[config.mk]
export PLATFORM = ihp-sg13g2
export DESIGN_NAME = pipelined_cla_adder_flat
export DESIGN_NICKNAME = d
export VERILOG_FILES = /design/src/rtl/pipelined_cla_adder_if.sv /design/src/rtl/pipelined_cla_adder.sv /design/src/flat_wrapper.sv
export SDC_FILE = /design/constraint.sdc
export NUM_CORES = 1
export LEC_CHECK = 0
export ABC_AREA = 0
export BUFFER_PORTS_ARGS = -buffer_cell sg13g2_buf_4
export CAP_MARGIN = 20
export CELL_PAD_IN_SITES_DETAIL_PLACEMENT = 1
export CELL_PAD_IN_SITES_GLOBAL_PLACEMENT = 1
export CORE_UTILIZATION = 48
export CTS_BUF_LIST = sg13g2_buf_16
export DETAILED_ROUTE_END_ITERATION = 7
export PLACE_DENSITY = 0.88
export SYNTH_ARGS = -nofsm -noshare
export SYNTH_HDL_FRONTEND = slang
export SYNTH_SLANG_ARGS = --single-unit
[constraint.sdc]
create_clock -name clk -period 1.2 [get_ports clk]
set_input_delay 0.06 -clock clk [delete_from_list [all_inputs] [get_ports clk]]
set_output_delay 0.06 -clock clk [all_outputs]
set_load 0.01 [all_outputs]
[src/rtl/pipelined_cla_adder_if.sv]
// Streaming operand/result bundle for the pipelined CLA adder.
// Master drives operands and out_ready; slave returns results.
interface pipelined_cla_adder_if #(
    parameter int WIDTH = 16
);
    logic             in_valid;
    logic             in_ready;
    logic [WIDTH-1:0] a;
    logic [WIDTH-1:0] b;
    logic             cin;
    logic             sub;
    logic             out_valid;
    logic             out_ready;
    logic [WIDTH-1:0] sum;
    logic             cout;
    logic             ovf;

    modport master (
        output in_valid, a, b, cin, sub, out_ready,
        input  in_ready, out_valid, sum, cout, ovf
    );

    modport slave (
        input  in_valid, a, b, cin, sub, out_ready,
        output in_ready, out_valid, sum, cout, ovf
    );
endinterface

[src/rtl/pipelined_cla_adder.sv]
// Pipelined carry-look-ahead adder/subtractor, GROUP_W-bit CLA groups,
// PIPE_GROUPS groups per stage, group carry registered between stages.
module pipelined_cla_adder #(
    parameter int WIDTH       = 16,
    parameter int GROUP_W     = 4,
    parameter int PIPE_GROUPS = 1
) (
    input logic                   clk,
    input logic                   rst,
    pipelined_cla_adder_if.slave  bus
);
    localparam int NG  = WIDTH / GROUP_W;
    localparam int LAT = NG / PIPE_GROUPS;

    // Rank 0 holds captured operands; rank k+1 holds the output of stage k.
    // Later-group operand bits ride along (skew), finished sum bits accumulate
    // in r_s so a whole word leaves the last rank together (de-skew).
    logic [WIDTH-1:0] r_a [0:LAT];
    logic [WIDTH-1:0] r_b [0:LAT];
    logic [WIDTH-1:0] r_s [0:LAT];
    logic [LAT:0]     r_c;
    logic [LAT:0]     r_v;
    logic             r_ovf;

    logic [WIDTH-1:0] w_s [0:LAT-1];
    logic [LAT-1:0]   w_c;
    logic [LAT-1:0]   w_m;
    logic             w_stall;

    // One CLA group, every carry expanded as a sum of products.
    // Returns {carry out, carry into MSB, sum}.
    function automatic logic [GROUP_W+1:0] cla_group(
        input logic [GROUP_W-1:0] a,
        input logic [GROUP_W-1:0] b,
        input logic               c0
    );
        logic [GROUP_W-1:0] g;
        logic [GROUP_W-1:0] p;
        logic [GROUP_W:0]   c;
        logic               t;
        logic               pp;
        g    = a & b;
        p    = a ^ b;
        c[0] = c0;
        for (int i = 0; i < GROUP_W; i++) begin
            t = c0;
            for (int j = 0; j <= i; j++) begin
                t = t & p[j];
            end
            for (int j = 0; j <= i; j++) begin
                pp = g[j];
                for (int k = j + 1; k <= i; k++) begin
                    pp = pp & p[k];
                end
                t = t | pp;
            end
            c[i+1] = t;
        end
        return {c[GROUP_W], c[GROUP_W-1], p ^ c[GROUP_W-1:0]};
    endfunction

    assign w_stall      = r_v[LAT] & ~bus.out_ready;
    assign bus.in_ready = ~w_stall;
    assign bus.out_valid = r_v[LAT];
    assign bus.sum      = r_s[LAT];
    assign bus.cout     = r_c[LAT];
    assign bus.ovf      = r_ovf;

    // Each stage resolves its groups from the carry left by the previous stage.
    always_comb begin : p_stages
        logic [GROUP_W+1:0] w_res;
        int                 idx;
        w_res = '0;
        idx   = 0;
        for (int k = 0; k < LAT; k++) begin
            w_s[k] = r_s[k];
            w_c[k] = r_c[k];
            w_m[k] = 1'b0;
            for (int g = 0; g < PIPE_GROUPS; g++) begin
                idx   = k * PIPE_GROUPS + g;
                w_res = cla_group(r_a[k][idx*GROUP_W +: GROUP_W],
                                  r_b[k][idx*GROUP_W +: GROUP_W],
                                  w_c[k]);
                w_s[k][idx*GROUP_W +: GROUP_W] = w_res[GROUP_W-1:0];
                w_m[k] = w_res[GROUP_W];
                w_c[k] = w_res[GROUP_W+1];
            end
        end
    end

    // Pipeline ranks: all advance together unless the output is stalled.
    always_ff @(posedge clk) begin
        if (rst) begin
            r_v   <= '0;
            r_c   <= '0;
            r_ovf <= 1'b0;
            for (int k = 0; k <= LAT; k++) begin
                r_a[k] <= '0;
                r_b[k] <= '0;
                r_s[k] <= '0;
            end
        end else if (!w_stall) begin
            r_v[0] <= bus.in_valid;
            if (bus.in_valid) begin
                r_a[0] <= bus.a;
                r_b[0] <= bus.sub ? ~bus.b : bus.b;
                r_c[0] <= bus.sub | bus.cin;
                r_s[0] <= '0;
            end
            for (int k = 0; k < LAT; k++) begin
                r_v[k+1] <= r_v[k];
                if (r_v[k]) begin
                    r_a[k+1] <= r_a[k];
                    r_b[k+1] <= r_b[k];
                    r_s[k+1] <= w_s[k];
                    r_c[k+1] <= w_c[k];
                end
            end
            if (r_v[LAT-1]) begin
                r_ovf <= w_c[LAT-1] ^ w_m[LAT-1];
            end
        end
    end
endmodule

[src/flat_wrapper.sv]
// flat-port wrapper written by rule: the top's interface ports become plain ports
module pipelined_cla_adder_flat 
#(
    parameter int WIDTH       = 16,
    parameter int GROUP_W     = 4,
    parameter int PIPE_GROUPS = 1
)
  (clk, rst, bus_in_valid, bus_a, bus_b, bus_cin, bus_sub, bus_out_ready, bus_in_ready, bus_out_valid, bus_sum, bus_cout, bus_ovf);
  pipelined_cla_adder_if #(.WIDTH(WIDTH)) bus_i ();
  input logic clk;
  input logic rst;
  input wire logic [$bits(bus_i.in_valid)-1:0] bus_in_valid;
  input wire logic [$bits(bus_i.a)-1:0] bus_a;
  input wire logic [$bits(bus_i.b)-1:0] bus_b;
  input wire logic [$bits(bus_i.cin)-1:0] bus_cin;
  input wire logic [$bits(bus_i.sub)-1:0] bus_sub;
  input wire logic [$bits(bus_i.out_ready)-1:0] bus_out_ready;
  output wire logic [$bits(bus_i.in_ready)-1:0] bus_in_ready;
  output wire logic [$bits(bus_i.out_valid)-1:0] bus_out_valid;
  output wire logic [$bits(bus_i.sum)-1:0] bus_sum;
  output wire logic [$bits(bus_i.cout)-1:0] bus_cout;
  output wire logic [$bits(bus_i.ovf)-1:0] bus_ovf;
  assign bus_i.in_valid = bus_in_valid;
  assign bus_i.a = bus_a;
  assign bus_i.b = bus_b;
  assign bus_i.cin = bus_cin;
  assign bus_i.sub = bus_sub;
  assign bus_i.out_ready = bus_out_ready;
  assign bus_in_ready = bus_i.in_ready;
  assign bus_out_valid = bus_i.out_valid;
  assign bus_sum = bus_i.sum;
  assign bus_cout = bus_i.cout;
  assign bus_ovf = bus_i.ovf;
  pipelined_cla_adder #(.WIDTH(WIDTH), .GROUP_W(GROUP_W), .PIPE_GROUPS(PIPE_GROUPS)) u_core (.clk(clk), .rst(rst), .bus(bus_i));
endmodule
# After elaboration in Yosys (flattened, before gate mapping)
# Memories as Yosys holds them, arrays and structs flattened.
# Cells that the tools add are included.
[word_totals]
regBits = 11
ramBits = 240
input_bits = 38
out_inout_bits = 20
word_cells = 166
n_memories = 3
[memory_table]
columns = ["name", "depth", "word_bits", "read_ports", "rd_ports_with_merged_regs", "write_ports", "line_no", "source"]
rows = [
  ["u_core.r_a", 5, 16, 4, 0, 5, "pipelined_cla_adder.sv:18", "logic [WIDTH-1:0] r_a [0:LAT];"],
  ["u_core.r_b", 5, 16, 4, 0, 5, "pipelined_cla_adder.sv:19", "logic [WIDTH-1:0] r_b [0:LAT];"],
  ["u_core.r_s", 5, 16, 5, 0, 5, "pipelined_cla_adder.sv:20", "logic [WIDTH-1:0] r_s [0:LAT];"],
]
[op_classes]
mux = 38
bitwise_logic = 113
reduce_logical = 5
[op_table]
columns = ["operator", "n"]
rows = [
  ["$mux 16", 16],
  ["$or 1x1->1", 56],
  ["$and 1x1->1", 41],
  ["$xor 4x4->4", 8],
  ["$mux 1", 22],
  ["$and 4x4->4", 4],
  ["$not 16->16", 1],
  ["$reduce_and 2->1", 5],
  ["$not 1->1", 2],
  ["$xor 1x1->1", 1],
]

# Depth between registers and ports, before layout
# Gate-level depths: netlist (run 1).
# An unclocked memory read counts as a cell.
[depth]
depth_word = 11
mapped_depth = 9

# Least setup slack after synthesis (run 1)
# No wires, ideal clock.
[synth_timing]
path_kind = "flip-flop to flip-flop"
startpoint = "register u_core.r_v[4]"
endpoint = "memory u_core.r_b[0][2]"
setup_time_ns = 0.127
arrival_ns = 0.854
required_time_ns = 1.073
setup_slack_ns = 0.219
stages_incl_launch_ff = 9
period_less_slack_ns = 0.981
path_cell_list = "dfrbpq_1 nor2b_2 buf_8 inv_8 buf_16 a21oi_2 buf_8 nand2_1 o21ai_1"
[synth_rtl]
columns = ["item", "line_no", "source"]
rows = [
  ["start, declared", "pipelined_cla_adder.sv:22", "logic [LAT:0] r_v;"],
  ["start signal, assigned by index", "pipelined_cla_adder.sv:111", "r_v[k+1] <= r_v[k];"],
  ["end, declared", "pipelined_cla_adder.sv:19", ""],
]

# Final worst setup path (run 1)
[layout_timing]
startpoint = "register u_core.r_v[4]"
endpoint = "register u_core.r_c[0]"
[layout_between]
elab_chain_cells = 3
[layout_lines]
columns = ["item", "line_no", "source"]
rows = [
  ["$and 1x1->1", "pipelined_cla_adder.sv:62", "assign w_stall = r_v[LAT] & ~bus.out_ready;"],
  ["$not 1->1 (no line)", "-", ""],
  ["$reduce_and 2->1 (no line)", "-", ""],
  ["end signal, assigned", "pipelined_cla_adder.sv:107", "r_c[0] <= bus.sub | bus.cin;"],
  ["end signal, assigned by index", "pipelined_cla_adder.sv:116", "r_c[k+1] <= w_c[k];"],
  ["end, declared", "pipelined_cla_adder.sv:21", "logic [LAT:0] r_c;"],
]
# No other way between the ends.
# A chain may end at the register's enable or synchronous reset.

==> results.md, run 1 <==
* Initial antenna violation count at 0
* CP Launch Type: flip-flop
* Hold wc startpoint: bus_b[15]
* Post-DP HPWL at 16100 um
* Worst Max-Slew Pin Slew at 0.283 ns
* Nets@finish at 944
* WL final at 30200 um
* Reg-to-reg setup timing slack at 0.002 ns
* Ant. Diodes at 0
* First-pass GRT wire length at between 40000 and 50000 um
* Hold endpoint: u_core.r_b[0][15]$_SDFFCE_PN0P_
* PortBufs at 57
* Max Freq at 0.835 GHz
* Rows at 40
* Placed Instances at 816
* Mean Syn Cell Area at roughly 18 um^2
* Die ar. at around 35000 um^2
* Max Root-Sink Buffers at 3
* # setup viols final at 0
* RSZ-0062 raised after global routing: true
* CP Depth at 7
* Crit. End Element: flip-flop
* Crit path DAT at 1.31 ns
* Final non-filler cell total at 907
* Tap Count at 0
* Crit-path slowest cell: nor2b_2
* Routed vias/inst at 6.24
* Crit share post-route at 99.8%
* Crit Reg-Reg Endpoint: u_core.r_c[0]$_SDFFE_PP0P_
* Slowest cell delay on critical path at between 0.2 and 0.25 ns
* IO Count at 58
* Skew-Pair Late Insertion Delay at 0.29 ns
* First DRT Iteration DRCs at 481
* CP delay by family, top: simple AND/OR/NAND/NOR gates
* Tmin final at 1.20 ns
* Crit path kind: flip-flop to flip-flop
* Max Cap Violations at 0
* Overall die width at ~190 um
* Critical path's most frequent cell: nor3_1
* Via count of the first global-routing pass at 5651
* Failing checks: max-fanout violations
* Core area at ~23000 um^2
* H-tree depth at 5
* Commonest non-fill, non-tap cell in the layout: tiehi
* Max transition margin at 88.7%
* GRT Total Usage at between 10% and 20%
* TritonCTS clock tree: done
* WP buf/inv at 3
* Worst vdd ir at approximately 0.012 V
* Critical Path RT at around 1.3 ns
* Area grow syn2layout at 39.1%
* Status: finished, violations left
* Crit Path Max Fanout at 8
* Min-Delay Path Depth at 3
* Layout cell share with drive strength beyond 1 at between 15 and 20%
* Hold Vio Cnt, Final at 0
* R2r startpoint: u_core.r_v[4]$_SDFFE_PP0N_
* Seq cells post-synth at around 130
* Initial Util at 48.8%
* TritonCTS Buffers at about 50
* Tightest Hold Check Type: input pin to flip-flop
* YS warnings at 1
* Die height at 188 um
* RD Place Congestion at 0.510
* TritonRoute pass-1 iters at 5
* Reg2Reg Depth at 7
* Num Clock Sinks at 131
* Top FF cell, synth: dfrbpq_1
* DR vias at 5664
* Synth cell types at 34
* PwrDens at 942 nW/um^2
* Residual DRC at 0
* Min Hold Slack at 0.00798 ns
* Max-fanout violation count at 1
* Sequential element share of the synthesized area at 57.2%
* Pleak at 499 nW
* WL/cell at 33.3 um
* Gr ovfl total at 0
* Reg clk slew, reported paths at ~0.02 ns
* Mapped Area at 11200 um^2
* Crit path cell chain: nor2b_2, inv_8, buf_8, buf_1, nand2_1, nor3_1, nor3_1
* Routed Antenna Nets at 0
* Setup Skew at just under 0.005 ns
* CTS root buffer: buf_16
* Largest net degree at the start of global routing at 17
* Final Max Slew Viols at 0
* Final setup TNS at 0 ns
* Post-Syn Instances at 622
* Most frequent cells in the layout: tiehi, dfrbpq_1, nand2_1
[final cells by class]
| type | count | area (um^2) |
|---|---|---|
| Timing Repair Buffer | 149 | 1920 |
| Clock buffer | 49 | 2220 |
| Fill cell | 1359 | 7400 |
| Multi-Input combinational cell | 364 | 3630 |
| Clock inverter | 3 | 16.3 |
| Sequential cell | 131 | 6420 |
| Inverter | 80 | 448 |
| Tie cell | 131 | 951 |
[cells by family (layout without fill, tap and decap cells)]
kind of cell	after synthesis	count (layout)	synth area share (%)
AO/OA/AOI/OAI	167	167	15.3
XOR/XNOR	44	44	5.70
buffers and inverters	126	281	10.5
flip-flops	131	131	57.2
multiplexers	1	1	0.162
other	1	131	0.0647
AND/OR/NAND/NOR	152	152	11.0
[how the worst max path moves through the flow]
| stage | slack [ns] | startpoint | to |
|---|---|---|---|
| finish | 0.002 | u_core.r_v[4]$_SDFFE_PP0N_ | u_core.r_c[0]$_SDFFE_PP0P_ |
| global route | -0.06 | u_core.r_v[4]$_SDFFE_PP0N_ | u_core.r_a[0][13]$_SDFFCE_PN0P_ |
| CTS | 0.004 | u_core.r_v[4]$_SDFFE_PP0N_ | u_core.r_a[0][27]$_SDFFCE_PN0P_ |
| detailed placement | 0.009 | u_core.r_v[4]$_SDFFE_PP0N_ | u_core.r_a[0][0]$_SDFFCE_PN0P_ |
| global placement | 0.12 | u_core.r_v[4]$_SDFFE_PP0N_ | u_core.r_a[0][31]$_SDFFCE_PN0P_ |
| floorplan | 0.22 | u_core.r_v[4]$_SDFFE_PP0N_ | u_core.r_b[0][2]$_SDFFCE_PN0P_ |
[through the flow]
stage | utilization [%] | area, um^2 | worst slack [ns] | power, mW
2_1_floorplan | - | 12200 | 0.219 | 6.44
4_1_cts | 66.9 | 15400 | 0.00433 | 14.6
5_1_grt | 67.8 | 15600 | -0.0636 | 15.0
3_3_place_gp | 55.0 | 12700 | 0.123 | 6.53
3_5_place_dp | 55.0 | 12700 | 0.00855 | 6.55
6_report | 67.8 | 15600 | 0.00207 | 14.7
[layer usage]
layer	GRT usage (%)	up-vias	wire, um
Metal5	0	-	0
Metal4	0.767	0	1960
Metal3	13.9	254	11000
Metal2	30.9	2791	17300
Metal1	-	2619	-
[Yosys cell counts (3+ instances only)]
| library cell | n | area share (%) |
|---|---|---|
| xor2_1 | 5 | 0.65 |
| buf_8 | 17 | 3.6 |
| nor2_1 | 14 | 0.91 |
| a22oi_1 | 73 | 7.1 |
| buf_2 | 11 | 0.89 |
| nand2_1 | 92 | 6.0 |
| o21ai_1 | 34 | 2.8 |
| nor3_1 | 10 | 0.81 |
| or3_1 | 4 | 0.45 |
| and2_1 | 7 | 0.57 |
| a21oi_2 | 7 | 0.91 |
| inv_1 | 79 | 3.8 |
| buf_1 | 8 | 0.52 |
| nand2_2 | 3 | 0.29 |
| a21oi_1 | 46 | 3.7 |
| nand2b_1 | 4 | 0.32 |
| dfrbpq_1 | 131 | 57 |
| a21o_1 | 5 | 0.57 |
| nand3_1 | 6 | 0.49 |
| xnor2_1 | 39 | 5.0 |
| buf_4 | 9 | 1.2 |
[sequential cells by signal, indices dropped and copies added (netlist names)]
name            flops
u_core.r_v          5
u_core.bus.ovf      1
u_core.r_s         40
u_core.r_b         40
u_core.r_a         40
u_core.r_c          5
[worst register-to-register path: cells and delay by family (launching register included)]
kind          cells  stage delay, ns
simple gates      4            0.58
flops             1            0.20
buf+inv           3            0.24
[where the power goes]
part           internal [mW]  total [mW]  switching, mW
Clock                   5.91        8.00           2.08
Sequential              6.06        6.14         0.0722
Combinational          0.241       0.566          0.324
[repair_timing]
item	4_1_cts	5_1_grt
setup buffers	0	8
resized for setup	2	34
setup endpoints to repair	5	95
pin swaps	0	6
hold buffers	30	1
hold endpoints to repair	29	1
Power figures use the tool's default switching activity.
==> inputs of run 2 (changes only) <==
Settings changed: BUFFER_PORTS_ARGS -buffer_cell sg13g2_buf_4 to unset, CORE_UTILIZATION 48 to 50, DONT_BUFFER_PORTS set to 1.
==> results.md, run 2 (synthesis results as in run 1) <==
* Largest regs: u_core.r_a: 40 flops, u_core.r_b: 40 flops, u_core.r_s: 40 flops
* TritonRoute pass-1 iters at 5 (unchanged)
* IO Count at 58 (unchanged)
* Failing checks: max-fanout violations, negative setup slack
* Sequential share of power at 41.5% (-0.3 points)
* Crit path DAT at 1.41 ns (+0.10 ns)
* Initial Util at 51.0% (+2.2 points)
* Critical Path RT at 1.35 ns (+0.03 ns)
* Die height at 185 um (-1.6%)
* Reg clk slew, reported paths at 0.02 ns (about the same)
* Layout cell share with drive strength beyond 1 at 12.6% (-4.1 points)
* Max Cap Violations at 0 (unchanged)
* Post-DP HPWL at 15300 um (-5.1%)
* Crit Path Max Fanout at 8 (unchanged)
* H-tree depth at 5 (unchanged)
* Placed Instances at 748 (-8.3%)
* Max Root-Sink Buffers at 3 (unchanged)
* Crit-path slowest cell: dlygate4sd3_1
* TritonCTS Buffers at 49 (unchanged)
* Hold endpoint: u_core.r_s[2][6]$_SDFFCE_PN0P_
* GR Util Metal3 at 15.6% (+1.7 points)
* RD Place Congestion at 0.503 (-1.4%)
* Tightest Hold Check Type: input pin to flip-flop
* First-pass GRT wire length at 44000 um (+2.0%)
* Min-Delay Path Depth at 3 (unchanged)
* WL/cell at 38.3 um (+15%)
* # setup viols final at 8 (+8)
* Reg-to-reg setup timing slack at -0.06 ns (-0.06 ns)
* Core area at 22000 um^2 (-4.3%)
* Final Max Slew Viols at 0 (unchanged)
* Routed vias/inst at 6.57 (+5.3%)
* Ant. Diodes at 0 (unchanged)
* Net Sw Power at 2.56 mW (+3.4%)
* Setup Skew at 0.0105 ns (+0.00567 ns)
* PortBufs at 0 (-100%)
* Skew-Pair Late Insertion Delay at 0.29 ns (about the same)
* Slowest cell delay on critical path at 0.43 ns (+0.22 ns)
* Final total power at 14.8 mW (+0.75%)
* Crit path kind: flip-flop to flip-flop
* DR vias at 5693 (+0.51%)
* Internal power at 12.2 mW (+0.20%)
* RSZ-0062 raised after global routing: true
* Util after Layout at 69.3% (+1.5 points)
* Final non-filler cell total at 866 (-4.5%)
* Most frequent cells in the layout: tiehi, dfrbpq_1, nand2_1
* Metal2 GRT Util at 32.8% (+1.9 points)
* Overall die width at 185 um (-1.6%)
* CP delay by family, top: buffers and inverters
* Most crowded layer after global routing: Metal2
* Crit path cell chain: nor2b_2, inv_8, buf_2, nand2_2, a21oi_1, dlygate4sd3_1
* Gr ovfl total at 0 (unchanged)
* R2r startpoint: u_core.r_v[4]$_SDFFE_PP0N_
* Reg2Reg Depth at 6 (-1)
* Initial antenna violation count at 0 (unchanged)
* Largest net degree at the start of global routing at 44 (+27)
* Hold Vio Cnt, Final at 0 (unchanged)
* Rows at 39 (-2.5%)
* Max-fanout violation count at 2 (+1)
* Hold wc startpoint: rst
* CTS root buffer: buf_16
* TritonCTS clock tree: done
* Routing usage on Metal4 at 0.685% (-0.082 points)
* Tap Count at 0 (unchanged)
* Commonest non-fill, non-tap cell in the layout: tiehi
* Num Clock Sinks at 131 (unchanged)
* Switch share at 17.3% (+0.45 points)
* Combinational power share at 4.0% (+0.2 points)
* Clock power frac at 54.5% (about the same)
* Tmin final at 1.26 ns (+0.0583 ns)
* Crit Reg-Reg Endpoint: u_core.r_v[2]$_SDFFE_PP0N_
* Worst vdd ir at 0.0115 V (-0.73%)
* Final worst slack at -0.0563 ns (-0.0583 ns)
* Max Freq at 0.796 GHz (-4.6%)
* Status: finished, violations left
* Via count of the first global-routing pass at 5507 (-2.5%)
* Residual DRC at 0 (unchanged)
* CP Launch Type: flip-flop
* PwrDens at 971 nW/um^2 (+3.1%)
* Area grow syn2layout at 36.0%
* WP buf/inv at 3 (unchanged)
* Final setup TNS at -0.168 ns (-0.168 ns)
* First DRT Iteration DRCs at 461 (-4.2%)
* Routed Antenna Nets at 0 (unchanged)
* Max transition margin at 68.4% (-20 points)
* Die ar. at 34100 um^2 (-3.3%)
* Crit. End Element: flip-flop
* Pleak at 457 nW (-8.3%)
* Min Hold Slack at 0.00620 ns (-0.00178 ns)
* GRT Total Usage at 11.8% (+0.92 points)
* Worst Max-Slew Pin Slew at 0.791 ns (+0.509 ns)
* WL final at 33200 um (+9.7%)
* Crit share post-route at 105% (+4.9 points)
* Nets@finish at 903 (-4.3%)
## run 2: cell types whose count changed in the layout (fill, tap and decap cells not counted)
cell,previous run,this run
inv_2,0,1
buf_4,59,4
buf_8,6,12
dfrbpq_2,1,3
dlygate4sd3_1,31,56
inv_1,82,81
buf_1,35,18
nand2_1,92,88
nand2_2,3,7
dfrbpq_1,130,128
## run 2: power by group through the flow
stage	clock network, mW	registers, mW	logic (mW)
floorplan	0	6.14	0.303
global placement	0	6.16	0.287
detailed placement	0	6.17	0.306
CTS	7.94	6.13	0.448
global route	8.30	6.15	0.622
finish	8.08	6.14	0.586
## run 2: layer usage
layer | wire length, um | share of wire [%]
Metal5 | 60 | 0.18
Metal4 | 2420 | 7.3
Metal2 | 18000 | 54
Metal3 | 12700 | 38
## run 2: timing repair
item,CTS,global route
resized for setup,0,44
hold buffers,52,5
setup buffers,0,10
endpoints found under the hold margin,68,32
endpoints found under the setup margin,0,105
## run 2: worst max path at each step
| stage | startpoint | to | slack (ns) | depth (start not counted) |
|---|---|---|---|---|
| finish | u_core.r_v[4]$_SDFFE_PP0N_ | u_core.r_v[2]$_SDFFE_PP0N_ | -0.06 | 6 |
| global route | u_core.r_v[4]$_SDFFE_PP0N_ | u_core.r_v[2]$_SDFFE_PP0N_ | -0.10 | 6 |
| CTS | u_core.r_v[4]$_SDFFE_PP0N_ | u_core.r_a[0][2]$_SDFFCE_PN0P_ | 0.006 | 7 |
| detailed placement | u_core.r_v[4]$_SDFFE_PP0N_ | u_core.r_b[0][8]$_SDFFCE_PN0P_ | 0.04 | 8 |
| global placement | u_core.r_v[4]$_SDFFE_PP0N_ | u_core.r_s[4][15]$_SDFFCE_PN0P_ | 0.08 | 7 |
| floorplan | u_core.r_v[4]$_SDFFE_PP0N_ | u_core.r_b[0][2]$_SDFFCE_PN0P_ | 0.22 | 8 |
## run 2: stage by stage
step	area (um^2)	setup slack, ns
final	15300	-0.0563
after global routing	15300	-0.102
after CTS	14900	0.00578
after detailed placement	11800	0.0352
after global placement	11800	0.0785
after floorplan	12200	0.219
## run 2: worst register-to-register path: stages (launching register included)
cell	delay, ns
dfrbpq_2	0.18
nor2b_2	0.19
inv_8	0.07
buf_2	0.11
nand2_2	0.06
a21oi_1	0.09
dlygate4sd3_1	0.43
## run 2: area by class of cell
class                           count  area, um^2
Sequential cell                   131        6420
Multi-Input combinational cell    364        3640
Inverter                           80         450
Tie cell                          131         951
Clock buffer                       49        2220
Clock inverter                      3        16.3
Timing Repair Buffer              108        1550
Fill cell                        1255        6750
==> inputs of run 3 (changes only) <==
Settings changed: BUFFER_PORTS_ARGS set to -buffer_cell sg13g2_buf_4, CORE_ASPECT_RATIO set to 0.8, CORE_UTILIZATION 50 to 48, DONT_BUFFER_PORTS 1 to unset.
==> results.md, run 3 (synthesis results as in run 1) <==
* Num Clock Sinks at 131 (unchanged)
* Crit path cell chain: a22oi_1, a21o_1, a22oi_1, buf_2, mux2_1, o21ai_1
* Pleak at 471 nW (+3.0%)
* Crit path kind: flip-flop to flip-flop
* Hold Vio Cnt, Final at 0 (unchanged)
* PortBufs at 57 (+57)
* Max Freq at 0.814 GHz (+2.2%)
* Slowest cell delay on critical path at 0.27 ns (-0.16 ns)
* First-pass GRT wire length at 42600 um (-3.0%)
* CP Launch Type: flip-flop
* TritonRoute pass-1 iters at 5 (unchanged)
* Status: finished, violations left
* Largest regs: u_core.r_a: 40 flops, u_core.r_b: 40 flops, u_core.r_s: 40 flops
* Initial antenna violation count at 0 (unchanged)
* Initial Util at 49.8% (-1.2 points)
* WL final at 32400 um (-2.2%)
* Skew-Pair Late Insertion Delay at 0.29 ns (about the same)
* Crit Path Max Fanout at 6 (-2)
* Max Cap Violations at 0 (unchanged)
* Final worst slack at -0.0290 ns (+0.0273 ns)
* Die height at 172 um (-7.1%)
* Final Instance Area at 15600 um^2 (+2.1%)
* Critical path's most frequent cell: a22oi_1
* Overall die width at 206 um (+11%)
* Layout cell share with drive strength beyond 1 at 16.2% (+3.6 points)
* Reg clk slew, reported paths at 0.02 ns (about the same)
* Via count of the first global-routing pass at 5713 (+3.7%)
* Routed vias/inst at 6.37 (-3.1%)
* PwrDens at 946 nW/um^2 (-2.5%)
* Critical Path RT at 1.33 ns (-0.02 ns)
* Worst Max-Slew Pin Slew at 0.287 ns (-0.504 ns)
* Tightest Hold Check Type: input pin to flip-flop
* Post-DP HPWL at 16200 um (+6.1%)
* Failing checks: max-fanout violations, negative setup slack
* Ant. Diodes at 0 (unchanged)
* TritonCTS Buffers at 49 (unchanged)
* Crit-path slowest cell: dfrbpq_1
* IO Count at 58 (unchanged)
* DR vias at 5739 (+0.81%)
* Largest net degree at the start of global routing at 17 (-61%)
* CTS root buffer: buf_16
* RD Place Congestion at 0.509 (+1.2%)
* Routed Antenna Nets at 0 (unchanged)
* Die ar. at 35400 um^2 (+3.6%)
* H-tree depth at 5 (unchanged)
* Core area at 22500 um^2 (+2.4%)
* Final Max Slew Viols at 0 (unchanged)
* Tmin final at 1.23 ns (-0.0273 ns)
* Placed instance area at 12700 um^2 (+7.0%)
* Max transition margin at 88.5% (+20 points)
* Gr ovfl total at 0 (unchanged)
* Max Root-Sink Buffers at 3 (unchanged)
* Worst vdd ir at 0.0148 V (+29%)
* Nets@finish at 938 (+3.9%)
* Filler cells at 1322 (+5.3%)
* Area grow syn2layout at 38.8%
* # setup viols final at 2 (-6)
* Max-fanout violation count at 1 (-1)
* Rows at 35 (-10%)
* Crit share post-route at 102% (-2.3 points)
* TritonCTS clock tree: done
* Most frequent cells in the layout: dfrbpq_1, tiehi, nand2_1
* Crit. End Element: flip-flop
* Setup Skew at 0.00874 ns (-0.00174 ns)
* GRT Total Usage at 10.9% (-0.88 points)
* First DRT Iteration DRCs at 494 (+7.2%)
* WL/cell at 36.0 um (-6.0%)
* Crit path DAT at 1.36 ns (-0.05 ns)
* Tap Count at 0 (unchanged)
* Min Hold Slack at 0.0203 ns (+0.0141 ns)
* Residual DRC at 0 (unchanged)
[run 3: changes by cell type in the layout (fill, tap and decap cells not counted), sizes merged]
cell         previous run  this run
buf                   101       160
dlygate4sd3            56        32
[run 3: layer usage]
layer   routed length (um)  track usage (%)  vias to the layer above
Metal5                  42                0                        -
Metal4                2550            0.565                       12
Metal3               12300             14.8                      317
Metal2               17600             30.2                     2810
Metal1                   -                -                     2600
[run 3: final timing paths]
check | endpoint | startpoint | slack (ns) | cells after the start
max | u_core.r_s[1][3]$_SDFFCE_PN0P_ | u_core.r_a[0][1]$_SDFFCE_PN0P_ | -0.03 | 6
min | u_core.r_b[0][7]$_SDFFCE_PN0P_ | bus_sub | 0.02 | 3
max reg2reg | u_core.r_s[1][3]$_SDFFCE_PN0P_ | u_core.r_a[0][1]$_SDFFCE_PN0P_ | -0.03 | 6
min reg2reg | u_core.r_s[1][2]$_SDFFCE_PN0P_ | u_core.r_s[1][2]$_SDFFCE_PN0P_ | 0.30 | 2
[run 3: cell type report]
type                    instances  area, um^2  area share [%]
clock inverters                 3        16.3           0.105
flip-flops and latches        131        6420            41.2
repair buffers                143        1890            12.1
tie cells                     131         951            6.11
inverters                      80         448            2.88
clock buffers                  49        2220            14.3
multi-input cells             364        3620            23.3
[run 3: what timing repair did]
item                                    4_1_cts  5_1_grt
setup buffers                                 1        6
pin swaps                                     0        3
endpoints found under the hold margin        30        1
endpoints found under the setup margin       23       97
resized for setup                             4       13
hold buffers                                 31        1
[run 3: power breakdown]
group          internal, mW  switching [mW]
Combinational         0.232           0.336
Clock                  5.91            2.11
Sequential             6.06          0.0800
Total                  12.2            2.52
[run 3: metrics by stage]
stage	power (mW)	setup TNS (ns)	std cells	worst slack (ns)	utilization, %
2_1_floorplan	6.44	0	752	0.219	-
3_3_place_gp	6.53	0	810	0.0960	56.2
3_5_place_dp	6.56	-0.0246	810	-0.0168	56.2
4_1_cts	14.5	0	894	0.00442	68.5
5_1_grt	15.0	-0.459	901	-0.0997	69.1
6_report	14.7	-0.0443	901	-0.0290	69.1
[run 3: critical path: cells and delay by family, from the launching register on]
kind | cells | cell delay (ns)
buffers and inverters | 1 | 0.11
multiplexers | 1 | 0.17
flip-flops | 1 | 0.27
AO/OA/AOI/OAI | 4 | 0.51
